--- src/rtl/div64_pkg.sv ---
// Shared types and constants for the 64-bit divider sequencing controller.
package div64_pkg;

  typedef enum logic [1:0] {
    ST_LOAD  = 2'd0,
    ST_CHECK = 2'd1,
    ST_WAIT  = 2'd2,
    ST_SEND  = 2'd3
  } div64_state_t;

  // Bytes per command (dividend + divisor) and per result (quotient + remainder)
  localparam int DIV64_NBYTES = 16;

  localparam logic [1:0] ERR_NONE    = 2'd0;
  localparam logic [1:0] ERR_DIV0    = 2'd1;
  localparam logic [1:0] ERR_DIVERR  = 2'd2;
  localparam logic [1:0] ERR_TIMEOUT = 2'd3;

endpackage

--- src/rtl/div64_wdog.sv ---
// Watchdog counter: cleared while idle, counts while enabled, flags when it
// has reached TIMEOUT.
module div64_wdog #(
  parameter int TIMEOUT = 255
) (
  input  logic clk,
  input  logic rst,
  input  logic i_clear,
  input  logic i_enable,
  output logic o_expired
);

  logic [15:0] r_cnt;

  // Count cycles while enabled; clear has priority; hold at all-ones
  always_ff @(posedge clk or posedge rst) begin
    if (rst) begin
      r_cnt <= '0;
    end else if (i_clear) begin
      r_cnt <= '0;
    end else if (i_enable && (r_cnt != 16'hFFFF)) begin
      r_cnt <= r_cnt + 16'd1;
    end
  end

  assign o_expired = (r_cnt == 16'(TIMEOUT));

endmodule

--- src/rtl/div64_ctrl.sv ---
// Byte-serial command/result sequencer around the 64-bit divider: loads the
// operands, screens divide-by-zero, launches one division, watches it with a
// watchdog and streams the 16 result bytes back out.
module div64_ctrl
  import div64_pkg::*;
#(
  parameter int TIMEOUT = 255
) (
  input  logic        clk,
  input  logic        rst,
  input  logic        in_valid,
  input  logic [7:0]  in_data,
  output logic        in_ready,
  input  logic        sel,
  output logic        div_start,
  output logic [63:0] div_a,
  output logic [63:0] div_b,
  output logic        div_sel,
  input  logic        div_done,
  input  logic [63:0] div_quot,
  input  logic [63:0] div_rem,
  input  logic        div_err,
  output logic        out_valid,
  output logic [7:0]  out_data,
  output logic        out_last,
  input  logic        out_ready,
  output logic        err,
  output logic [1:0]  err_code,
  output logic        busy
);

  localparam logic [3:0] LAST_IDX = 4'(DIV64_NBYTES - 1);

  div64_state_t r_state;
  div64_state_t w_state_next;

  logic [3:0]   r_cnt;
  logic [127:0] r_op;
  logic [127:0] r_res;
  logic         r_sel;
  logic [1:0]   r_err_code;

  logic         w_in_fire;
  logic         w_out_fire;
  logic         w_abort;
  logic [1:0]   w_code;
  logic         w_start;
  logic         w_capture;
  logic         w_expired;

  assign w_in_fire  = in_valid && in_ready;
  assign w_out_fire = out_ready && (r_state == ST_SEND);

  div64_wdog #(
    .TIMEOUT (TIMEOUT)
  ) u_wdog (
    .clk       (clk),
    .rst       (rst),
    .i_clear   (r_state != ST_WAIT),
    .i_enable  (r_state == ST_WAIT),
    .o_expired (w_expired)
  );

  // State register
  always_ff @(posedge clk or posedge rst) begin
    if (rst) begin
      r_state <= ST_LOAD;
    end else begin
      r_state <= w_state_next;
    end
  end

  // Next-state and abort/launch decode; a done seen together with watchdog expiry wins
  always_comb begin
    w_state_next = r_state;
    w_abort      = 1'b0;
    w_code       = ERR_NONE;
    w_start      = 1'b0;
    w_capture    = 1'b0;
    case (r_state)
      ST_LOAD: begin
        if (w_in_fire && (r_cnt == LAST_IDX)) begin
          w_state_next = ST_CHECK;
        end
      end
      ST_CHECK: begin
        if (r_op[63:0] == 64'd0) begin
          w_abort      = 1'b1;
          w_code       = ERR_DIV0;
          w_state_next = ST_LOAD;
        end else begin
          w_start      = 1'b1;
          w_state_next = ST_WAIT;
        end
      end
      ST_WAIT: begin
        if (div_done) begin
          if (div_err) begin
            w_abort      = 1'b1;
            w_code       = ERR_DIVERR;
            w_state_next = ST_LOAD;
          end else begin
            w_capture    = 1'b1;
            w_state_next = ST_SEND;
          end
        end else if (w_expired) begin
          w_abort      = 1'b1;
          w_code       = ERR_TIMEOUT;
          w_state_next = ST_LOAD;
        end
      end
      ST_SEND: begin
        if (w_out_fire && (r_cnt == LAST_IDX)) begin
          w_state_next = ST_LOAD;
        end
      end
      default: begin
        w_state_next = ST_LOAD;
      end
    endcase
  end

  // Byte counter shared by the load and send phases; wraps to 0 after byte 15
  always_ff @(posedge clk or posedge rst) begin
    if (rst) begin
      r_cnt <= '0;
    end else if (w_in_fire || w_out_fire) begin
      r_cnt <= r_cnt + 4'd1;
    end
  end

  // Operand shift register (first byte ends up as MSB) and sign select capture
  always_ff @(posedge clk or posedge rst) begin
    if (rst) begin
      r_op  <= '0;
      r_sel <= 1'b0;
    end else if (w_in_fire) begin
      r_op <= {r_op[119:0], in_data};
      if (r_cnt == 4'd0) begin
        r_sel <= sel;
      end
    end
  end

  // Result register: loaded on divider completion, shifted out MSB byte first
  always_ff @(posedge clk or posedge rst) begin
    if (rst) begin
      r_res <= '0;
    end else if (w_capture) begin
      r_res <= {div_quot, div_rem};
    end else if (w_out_fire) begin
      r_res <= {r_res[119:0], 8'h00};
    end
  end

  // Sticky cause of the most recent abort
  always_ff @(posedge clk or posedge rst) begin
    if (rst) begin
      r_err_code <= ERR_NONE;
    end else if (w_abort) begin
      r_err_code <= w_code;
    end
  end

  assign in_ready  = (r_state == ST_LOAD) && !rst;
  assign div_start = w_start;
  assign div_a     = r_op[127:64];
  assign div_b     = r_op[63:0];
  assign div_sel   = r_sel;
  assign out_valid = (r_state == ST_SEND);
  assign out_data  = r_res[127:120];
  assign out_last  = (r_state == ST_SEND) && (r_cnt == LAST_IDX);
  assign err       = w_abort;
  // The new cause is visible alongside the err pulse, then held
  assign err_code  = w_abort ? w_code : r_err_code;
  assign busy      = !((r_state == ST_LOAD) && (r_cnt == 4'd0));

endmodule
--- config.mk ---
export PLATFORM = ihp-sg13g2
export DESIGN_NAME = div64_ctrl
export DESIGN_NICKNAME = d
export VERILOG_FILES = /design/src/rtl/div64_pkg.sv /design/src/rtl/div64_wdog.sv /design/src/rtl/div64_ctrl.sv
export SDC_FILE = /design/constraint.sdc
export NUM_CORES = 1
export LEC_CHECK = 0
export BUFFER_PORTS_ARGS = -buffer_cell sg13g2_buf_4
export CORE_ASPECT_RATIO = 1.1
export CORE_MARGIN = 25
export CORE_UTILIZATION = 55
export DETAILED_ROUTE_END_ITERATION = 12
export PLACE_DENSITY = 0.82
export SLEW_MARGIN = 20
export SYNTH_ARGS = -nofsm -noshare
export SYNTH_HDL_FRONTEND = slang
export SYNTH_SLANG_ARGS = --single-unit
--- constraint.sdc ---
create_clock -name clk -period 8.3 [get_ports clk]
set_input_delay 2.075 -clock clk [delete_from_list [all_inputs] [get_ports clk]]
set_output_delay 2.075 -clock clk [all_outputs]
set_load 0.02 [all_outputs]
==> flow_summary_export.csv, run 1 <==
group,metric,value,unit
status,status,"finished clean",
power,leakagePower,1010,nW
worst_hold_path,hold_class,"reg2reg",
global_routing,grt_pass1_wl,73900,um
placed_design,gp_congestion,0.591,
cts,htreeDepth,3,
floorplanning,well_tap_count,0,
floorplanning,rows,56,
logic_synthesis,yosysTopAreaCell,"dfrbpq_1",
drt,drtIter0Drc,545,
floorplanning,core,40800,um2
critical_path,crit_path_start_kind,"input pin",
cts,numClockSinks,281,
global_routing,grt_max_degree,9,
drt,dr_wl_metal3,20700,um
cts,cts_setup_buffers,0,
logic_synthesis,synth_ff_type,"dfrbpq_1",
drt,finalWirelength,49500,um
timing,finalWorstPathRequiredPeriod,4.76,ns
logic_synthesis,synth_warnings,1,
logic_synthesis,yosysMostFrequentCell,"dfrbpq_1",
global_routing,grt_pass1_vias,9668,
cts,cts_buffer_depth,3,
critical_path,arrival,2.69,ns
finish,drive_above_1_share,0.229,
placed_design,port_buffers,287,
drt,ant_nets,0,
timing,grt_setup_unrepaired,"no",
power,peakVddDrop,0.00214,V
cts,postCtsResizedCells,0,
critical_path,crit_path_max_fanout,3,
timing,setup_viol,0,
critical_path,crit_required,6.23,ns
logic_synthesis,synth-seq-cells,281,
timing,holdWs,0.292,ns
timing,finalHoldViolations,0,
global_routing,track_usage,0.100,
finish,antennaDiodeCount,0,
critical_path,criticalPathCategory,"in2out",
placed_design,dp_hpwl,39300,um
cts,root_buffer,"buf_8",
cts,insertion_delay,0.30,ns
drt,route.metal4.wl,1560,um
finish,final_util,0.707,
floorplanning,die_w,244,um
floorplanning,ios,288,
timing,drv_fanout,0,
logic_synthesis,synthTopCellsByCount,"281 x dfrbpq_1, 147 x nand2_1, 130 x mux2_1",
cts,cts.clk_slew.worst_paths,0.02,ns
cts,postCtsHoldBufs,0,
logic_synthesis,synth_area,22700,um2
drt,viasPerCell,6.39,
floorplanning,die_y,263,um
critical_path,crit_path_end_kind,"primary output",
logic_synthesis,synth_sequential_area_ratio,0.606,
logic_synthesis,syn_nets,1251,
timing,slew_headroom,0.838,
timing,slew_violations,0,
floorplanning,start_util,0.557,
finish,nets,1639,
timing,setup_tns,0,ns
drt,dr_total_vias,9582,
run,drv_cap,0,
logic_synthesis,syn_avg_cell_area,20.5,um2
drt,wl_per_cell,33.0,um
timing,fin_worst_skew,0.0113,ns
drt,dr.pass1.iters,4,
logic_synthesis,synth_cell_type_count,33,
cts,cts_tree,"built",
timing,timing.fmax,210,MHz
drt,wl_metal2,27200,um
drt,drcViolationCount,0,
finish,area_growth,27.0,%
power,power_density,172,nW/um2
power,fin_total_pwr,0.00497,W
logic_synthesis,synth_top_cell_area_share,0.606,
timing,layout_worst_path_cycle_share,0.574,
logic_synthesis,synthTopCellsByArea,"dfrbpq_1 61%, mux2_1 10%, nand2_1 4.7%, a21oi_1 4.5%, o21ai_1 4.5%",
global_routing,gr-total-overflow,0,
global_routing,antenna_found_initial,0,
floorplanning,dieArea,64200,um2
cts,cts_buffers,45,
logic_synthesis,syn_inst,1108,
timing,worst_pin_slew,0.407,ns
## flip-flops by register name, indices dropped and copies added (netlist names)
register,cells
r_op,128
r_res,128
r_state,2
r_cnt,4
r_err_code,2
div_sel,1
u_wdog.r_cnt,16
## critical path, cell delays in order
cell	delay, ns
buf_4	0.06
inv_1	0.07
nand4_1	0.10
a21oi_1	0.15
a21o_1	0.13
buf_4	0.11
## path summary, 6_finish.rpt
| check | from | endpoint | slack (ns) | cells after the start |
|---|---|---|---|---|
| min in group asynchronous | rst | r_cnt[3]$_DFFE_PP0P_ | 2.16 | 2 |
| max in group asynchronous | rst | r_op[97]$_DFFE_PP0P_ | 4.91 | 7 |
| worst max-delay path | div_done | err_code[1] | 3.54 | 6 |
| worst max register to register | r_state[0]$_DFFE_PP0P_ | r_res[51]$_DFFE_PP0P_ | 6.18 | 10 |
| worst min-delay path | r_res[77]$_DFFE_PP0P_ | r_res[77]$_DFFE_PP0P_ | 0.29 | 2 |
| worst min register to register | r_res[77]$_DFFE_PP0P_ | r_res[77]$_DFFE_PP0P_ | 0.29 | 2 |
## stage by stage
stage          setup slack [ns]  area (um2)  cells
2_1_floorplan              1.27       22700   1108
3_3_place_gp               3.61       26800   1449
3_5_place_dp               3.55       26800   1449
4_1_cts                    3.54       28900   1500
5_1_grt                    3.44       28900   1500
6_report                   3.54       28900   1500
## where the power goes
part / internal [W] / switching [W] / total [W]
clock: 0.000795 / 0.000392 / 0.00119
sequential: 0.00255 / 0.000260 / 0.00281
combinational: 0.000516 / 0.000452 / 0.000968
total: 0.00386 / 0.00110 / 0.00497
## cells in the final DEF (no fill, tap or decap), drive strengths merged, types with 2 or more instances in the layout
cell,n
nor4,20
inv,14
xnor2,5
and2,111
xor2,4
nor2b,3
and4,5
nand2,147
a21oi,114
mux2,130
or3,3
nor2,11
nor3,4
nand4,9
a22oi,24
a21o,4
dfrbpq,281
o21ai,114
nand2b,2
and3,6
buf,478
nand3,9
## kinds of logic (layout without fill, tap and decap cells)
logic type | Yosys count | in the layout | share of synthesized area
buffers and inverters | 100 | 492 | 0.0532
AND/OR/NAND/NOR | 332 | 332 | 0.127
AO/OA/AOI/OAI | 256 | 256 | 0.105
multiplexers | 130 | 130 | 0.104
flip-flops | 281 | 281 | 0.606
XOR/XNOR | 9 | 9 | 0.00575
## final cells by class
cell class              instances  area [um2]
clock inverters                 1        5.44
multi-input cells             727        7760
fillers                      1701       12000
clock buffers                  50        2070
flip-flops and latches        281       13800
repair buffers                428        5190
inverters                      13        70.8
## routing by layer
layer,track usage,vias up,part of all wire
Metal1,-,4850,-
Metal2,0.261,4501,0.55
Metal3,0.149,229,0.42
Metal4,0.00210,2,0.032
Metal5,0,-,0.00042
Power figures use the tool's default switching activity.
==> run 2: changes to the inputs <==
CORE_UTILIZATION = 49   (was 55)
PLACE_DENSITY = 0.77   (was 0.82)
clock period = 4.2 ns   (was 8.3 ns; I/O delays follow)
==> run 2 against run 1 <==
Compared with the run above: clock power rose by 97%; final area up 0.11%; clock skew is 0.0052 ns lower.
==> flow_summary_export.csv, run 2 (synthesis results as in run 1) <==
group,metric,value,unit
floorplanning,rows,59,
cts,cts_setup_buffers,0,
critical_path,crit_path_end_kind,"primary output",
drt,drcViolationCount,0,
global_routing,track_usage,0.0915,
timing,grt_setup_unrepaired,"no",
critical_path,crit_required,3.15,ns
timing,slew_violations,0,
timing,holdWs,0.285,ns
worst_hold_path,worstHoldPathCells,2,
cts,root_buffer,"buf_8",
critical_path,cp_num_buf_inv,1,
global_routing,gr-total-overflow,0,
placed_design,gp_congestion,0.567,
cts,cts_buffer_depth,3,
global_routing,grt_pass1_wl,74300,um
cts,cts_tree,"built",
finish,nets,1642,
critical_path,crit_start,"r_op[34]$_DFFE_PP0P_",
drt,drtIter0Drc,532,
run,drv_cap,0,
floorplanning,core,45600,um2
power,leakagePower,1290,nW
floorplanning,dieArea,70500,um2
finish,antennaDiodeCount,0,
cts,insertion_delay,0.30,ns
critical_path,crit_family,"simple AND/OR/NAND/NOR gates",
critical_path,slowest_stage,"nand4_1",
floorplanning,ios,288,
global_routing,grt_pass1_vias,9693,
timing,slew_headroom,0.841,
critical_path,r2r-end,"r_res[103]$_DFFE_PP0P_",
drt,ant_nets,0,
cts,postCtsHoldBufs,0,
timing,drv_fanout,0,
finish,multi_input_area,7760,um2
drt,wl_per_cell,33.0,um
drt,finalWirelength,49700,um
placed_design,port_buffers,287,
critical_path,rrSetupSlack,2.39,ns
critical_path,criticalPathCategory,"reg2out",
timing,worst_pin_slew,0.397,ns
global_routing,grt_max_degree,9,
drt,dr_total_vias,9343,
floorplanning,die_y,276,um
worst_hold_path,hold_class,"reg2reg",
finish,regArea,13800,um2
cts,postCtsResizedCells,0,
critical_path,crit_path_start_kind,"flop",
timing,timing.fmax,369,MHz
finish,layout_common_cells,"287 x buf_4, 281 x dfrbpq_1, 147 x nand2_1",
cts,htreeDepth,3,
status,status,"finished clean",
cts,cts.clk_slew.worst_paths,0.03,ns
cts,cts_buffers,45,
cts,numClockSinks,281,
power,peakVddDrop,0.00580,V
timing,finalWorstPathRequiredPeriod,2.71,ns
floorplanning,well_tap_count,0,
finish,area_growth,27.1,%
critical_path,crit_path_max_fanout,4,
floorplanning,start_util,0.498,
power,power_density,339,nW/um2
timing,setup_tns,0,ns
timing,fin_worst_skew,0.00614,ns
placed_design,dp_hpwl,39400,um
critical_path,crit_cells,6,
drt,dr.pass1.iters,5,
critical_path,endpoint,"err_code[1]",
finish,reg_top3,"r_op x128, r_res x128, u_wdog.r_cnt x16",
finish,drive_above_1_share,0.233,
finish,final_common_cell,"buf_4",
timing,finalHoldViolations,0,
floorplanning,die_w,255,um
critical_path,arrival,1.66,ns
critical_path,slowest_delay,0.29,ns
drt,viasPerCell,6.22,
global_routing,antenna_found_initial,0,
critical_path,rr_startpoint,"r_state[0]$_DFFE_PP0P_",
timing,setup_viol,0,
timing,layout_worst_path_cycle_share,0.645,
finish,fill_cells,2177,
critical_path,reg2reg_depth,9,
critical_path,path_cells,"nor4_1, nand4_1, nor4_2, nand2_1, a21o_1, buf_4",
==> run 2: cell types whose count changed in the layout (fill, tap and decap cells not counted) <==
cell	previous run	this run
buf_2	0	5
buf_1	141	139
inv_1	14	13
inv_2	0	1
==> run 2: final cells by class <==
class,count,share of cell area
clock buffers,50,0.0717
repair buffers,431,0.181
multi-input cells,727,0.268
flip-flops and latches,281,0.476
inverters,13,0.00251
clock inverters,1,0.000188
==> run 2: metrics by stage <==
step | cells | total power (W) | util | setup WS (ns) | area [um2]
floorplan | 1108 | 0.00654 | - | 0.545 | 22700
global placement | 1452 | 0.00742 | 0.588 | 1.56 | 26800
detailed placement | 1452 | 0.00749 | 0.588 | 1.53 | 26800
CTS | 1503 | 0.00985 | 0.634 | 1.48 | 28900
global route | 1503 | 0.0102 | 0.634 | 1.36 | 28900
finish | 1503 | 0.00980 | 0.634 | 1.49 | 28900
==> run 2: how the worst min path moves through the flow <==
stage	slack, ns	from	end
2_1_floorplan	0.26	r_res[120]$_DFFE_PP0P_	r_res[120]$_DFFE_PP0P_
3_3_place_gp	0.28	r_res[74]$_DFFE_PP0P_	r_res[74]$_DFFE_PP0P_
3_5_place_dp	0.28	r_res[77]$_DFFE_PP0P_	r_res[77]$_DFFE_PP0P_
4_1_cts	0.29	r_res[77]$_DFFE_PP0P_	r_res[77]$_DFFE_PP0P_
5_1_grt	0.30	r_res[77]$_DFFE_PP0P_	r_res[77]$_DFFE_PP0P_
6_report	0.29	r_res[77]$_DFFE_PP0P_	r_res[77]$_DFFE_PP0P_
==> run 2: per-layer routing <==
layer	track usage	wire length, um
Metal5	0	7
Metal4	0.00251	1470
Metal2	0.239	27500
Metal3	0.135	20700
==> run 2: worst register-to-register path: stages (launching register included) <==
cell and delay [ns]:
dfrbpq_1 0.22, nand2b_2 0.14, nor3_2 0.32, buf_2 0.21, buf_2 0.13, buf_1 0.15
buf_1 0.17, buf_1 0.19, nand2_1 0.10, o21ai_1 0.05
==> run 2: report_power, final <==
group | switching, W | internal [W]
clock network | 0.000775 | 0.00157
logic | 0.000883 | 0.00102
registers | 0.000509 | 0.00504
total | 0.00217 | 0.00764
==> run 3: changes to the inputs <==
ABC_AREA = 1   (was unset)
PLACE_DENSITY = 0.78   (was 0.77)
clock period = 2.32 ns   (was 4.2 ns; I/O delays follow)
==> run 3 against run 2 <==
Compared with the run above: register-to-register slack lost 1.8 ns; first-iteration DRC count grew 24%; via count grew 13%; cell count grew 17%; flip-flop and latch count is the same; highest routed layer unchanged.
==> flow_summary_export.csv, run 3 <==
group,metric,value,unit
cts,cts_tree,"built",
global_routing,grt_max_degree,9,
finish,antennaDiodeCount,0,
timing,finalWorstPathRequiredPeriod,2.11,ns
logic_synthesis,syn_avg_cell_area,17.0,um2
finish,final_util,0.659,
finish,drive_above_1_share,0.213,
finish,layout_common_cells,"290 x buf_4, 281 x dfrbpq_1, 210 x inv_1",
global_routing,antenna_found_initial,0,
logic_synthesis,synth_cell_type_count,25,
status,status,"finished clean",
timing,layout_worst_path_cycle_share,0.910,
placed_design,port_buffers,287,
logic_synthesis,syn_inst,1315,
cts,htreeDepth,3,
global_routing,track_usage,0.0942,
logic_synthesis,synth_comb_area_leader,"compound AO/OA/AOI/OAI gates",
placed_design,placed_cell_area,27200,um2
logic_synthesis,syn_nets,1458,
floorplanning,die_y,274,um
global_routing,metal4_usage,0.00146,
critical_path,crit_path_end_kind,"primary output",
floorplanning,rows,58,
placed_design,gp_congestion,0.549,
power,leakagePower,1190,nW
logic_synthesis,synth_compound_area_frac,0.159,
logic_synthesis,synthTopCellsByCount,"281 x dfrbpq_1, 210 x inv_1, 196 x nand2_1",
power,switching_share,0.253,
critical_path,cp_num_buf_inv,1,
cts,cts.clk_slew.worst_paths,0.03,ns
logic_synthesis,synthTopCellsByArea,"dfrbpq_1 62%, a21oi_1 6.7%, nand2_1 6.4%, a22oi_1 5.8%, inv_1 5.1%",
power,p_seq_frac,0.545,
timing,setup_viol,0,
floorplanning,ios,288,
finish,final_area,29300,um2
floorplanning,die_w,253,um
timing,setup_tns,0,ns
critical_path,path_cells,"nand2_1, nor3_2, nand3_1, nor3_2, nand3_1, nor3_1, nand3b_1, buf_4",
placed_design,dp_hpwl,41600,um
power,pwr-share-clk,0.216,
critical_path,crit_required,1.74,ns
floorplanning,start_util,0.502,
logic_synthesis,synthMuxAreaShare,0.0138,
cts,numClockSinks,281,
critical_path,crit_family,"simple AND/OR/NAND/NOR gates",
cts,cts_setup_buffers,0,
logic_synthesis,synth_top_cell_area_share,0.617,
logic_synthesis,synth_sequential_area_ratio,0.617,
global_routing,grt_pass1_wl,77200,um
finish,nets,1891,
drt,drtIter0Drc,661,
timing,slew_headroom,0.890,
worst_hold_path,hold_class,"reg2reg",
power,peakVddDrop,0.0148,V
cts,root_buffer,"buf_8",
timing,finalHoldViolations,0,
critical_path,arrival,1.53,ns
power,power.switching,0.00495,W
timing,grt_setup_unrepaired,"no",
floorplanning,core,44400,um2
drt,drcViolationCount,0,
floorplanning,dieArea,69400,um2
cts,postCtsResizedCells,0,
logic_synthesis,synth_ff_type,"dfrbpq_1",
drt,finalWirelength,51000,um
cts,cts_buffers,45,
drt,ant_nets,0,
finish,reg_top3,"r_op x128, r_res x128, u_wdog.r_cnt x16",
drt,dr.pass1.iters,5,
logic_synthesis,yosysTopAreaCell,"dfrbpq_1",
floorplanning,well_tap_count,0,
timing,timing.fmax,474,MHz
critical_path,slowest_stage,"dfrbpq_1",
finish,final_common_cell,"buf_4",
global_routing,grt.metal3_usage,0.143,
critical_path,crit_path_start_kind,"flop",
drt,viasPerCell,6.02,
logic_synthesis,synth-seq-cells,281,
global_routing,metal2_usage,0.242,
logic_synthesis,synth_area,22300,um2
power,p_int,0.0146,W
cts,insertion_delay,0.30,ns
cts,cts_buffer_depth,3,
logic_synthesis,synth_xor_area_frac,0.00195,
cts,postCtsHoldBufs,0,
critical_path,crit_path_max_fanout,3,
power,power_density,669,nW/um2
timing,worst_pin_slew,0.275,ns
power,power.share.combinational,0.239,
timing,drv_fanout,0,
critical_path,slowest_delay,0.19,ns
timing,fin_worst_skew,0.00802,ns
logic_synthesis,synth_simple_gate_area_share,0.124,
run,drv_cap,0,
global_routing,grt_pass1_vias,10700,
global_routing,top_usage_layer,"Metal2",
critical_path,criticalPathCategory,"reg2out",
global_routing,gr-total-overflow,0,
drt,dr_total_vias,10500,
drt,wl_per_cell,29.1,um
logic_synthesis,synth_warnings,1,
finish,area_growth,31.2,%
logic_synthesis,yosysMostFrequentCell,"dfrbpq_1",
timing,slew_violations,0,
==> run 3: cell count changes in the layout (fill, tap and decap cells not counted), moves of 31 or more <==
cell     delta
a21oi_1    +50
buf_1      +34
a22oi_1    +96
and2_1    -109
mux2_1    -113
o21ai_1    -31
inv_1     +197
nand2_1    +49
nor2_1     +61
==> run 3: final timing paths <==
| check | depth (start not counted) | from | endpoint | slack, ns |
|---|---|---|---|---|
| max in group asynchronous | 5 | rst | r_res[103]$_DFFE_PP0P_ | 1.13 |
| min reg2reg | 2 | r_res[4]$_DFFE_PP0P_ | r_res[4]$_DFFE_PP0P_ | 0.29 |
| min | 2 | r_res[4]$_DFFE_PP0P_ | r_res[4]$_DFFE_PP0P_ | 0.29 |
| min in group asynchronous | 2 | rst | u_wdog.r_cnt[14]$_DFFE_PP0P_ | 0.50 |
| max reg2reg | 9 | u_wdog.r_cnt[0]$_DFFE_PP0P_ | u_wdog.r_cnt[4]$_DFFE_PP0P_ | 0.60 |
| max | 8 | u_wdog.r_cnt[0]$_DFFE_PP0P_ | err_code[1] | 0.21 |
==> run 3: cells by family (layout without fill, tap and decap cells) <==
logic type	after synthesis	count (layout)
AO/OA/AOI/OAI	367	367
AND/OR/NAND/NOR	345	345
buffers and inverters	302	739
flip-flops	281	281
multiplexers	17	17
XOR/XNOR	3	3
==> run 3: through the flow <==
step                setup WS [ns]  cells  hold slack, ns  power, W
global placement            0.380   1701           0.279    0.0152
floorplan                   0.303   1315           0.268    0.0129
global route             0.000608   1752           0.305    0.0204
CTS                        0.0792   1752           0.291    0.0197
finish                      0.209   1752           0.287    0.0196
detailed placement          0.329   1701           0.283    0.0154
==> run 3: worst reg2reg max path, stage delays in order, from the launching register on <==
cell	delay [ns]
dfrbpq_1	0.19
nand3_1	0.15
nor3_2	0.12
nand3_1	0.16
nor3_2	0.15
nand4_1	0.21
nor3_2	0.12
nand3_1	0.24
buf_1	0.20
nand2_1	0.05
==> run 3: layout make-up <==
class                      instances  area [um2]
fill                            2098       15100
multi-input combinational        732        6680
inverter                         212        1160
timing repair buffer             476        5600
sequential                       281       13800
clock buffer                      50        2070
clock inverter                     1        5.44
==> run 3: power by group through the flow <==
stage          registers (W)  clock network, W  logic, W
2_1_floorplan         0.0110                 0   0.00189
3_3_place_gp          0.0107                 0   0.00454
3_5_place_dp          0.0107                 0   0.00469
4_1_cts               0.0107           0.00428   0.00472
5_1_grt               0.0109           0.00444   0.00512
6_report              0.0107           0.00424   0.00468
==> run 3: per-layer routing <==
layer,share of wire,wire length (um)
Metal3,0.43,21700
Metal4,0.030,1530
Metal2,0.54,27700
Metal5,0.00027,14
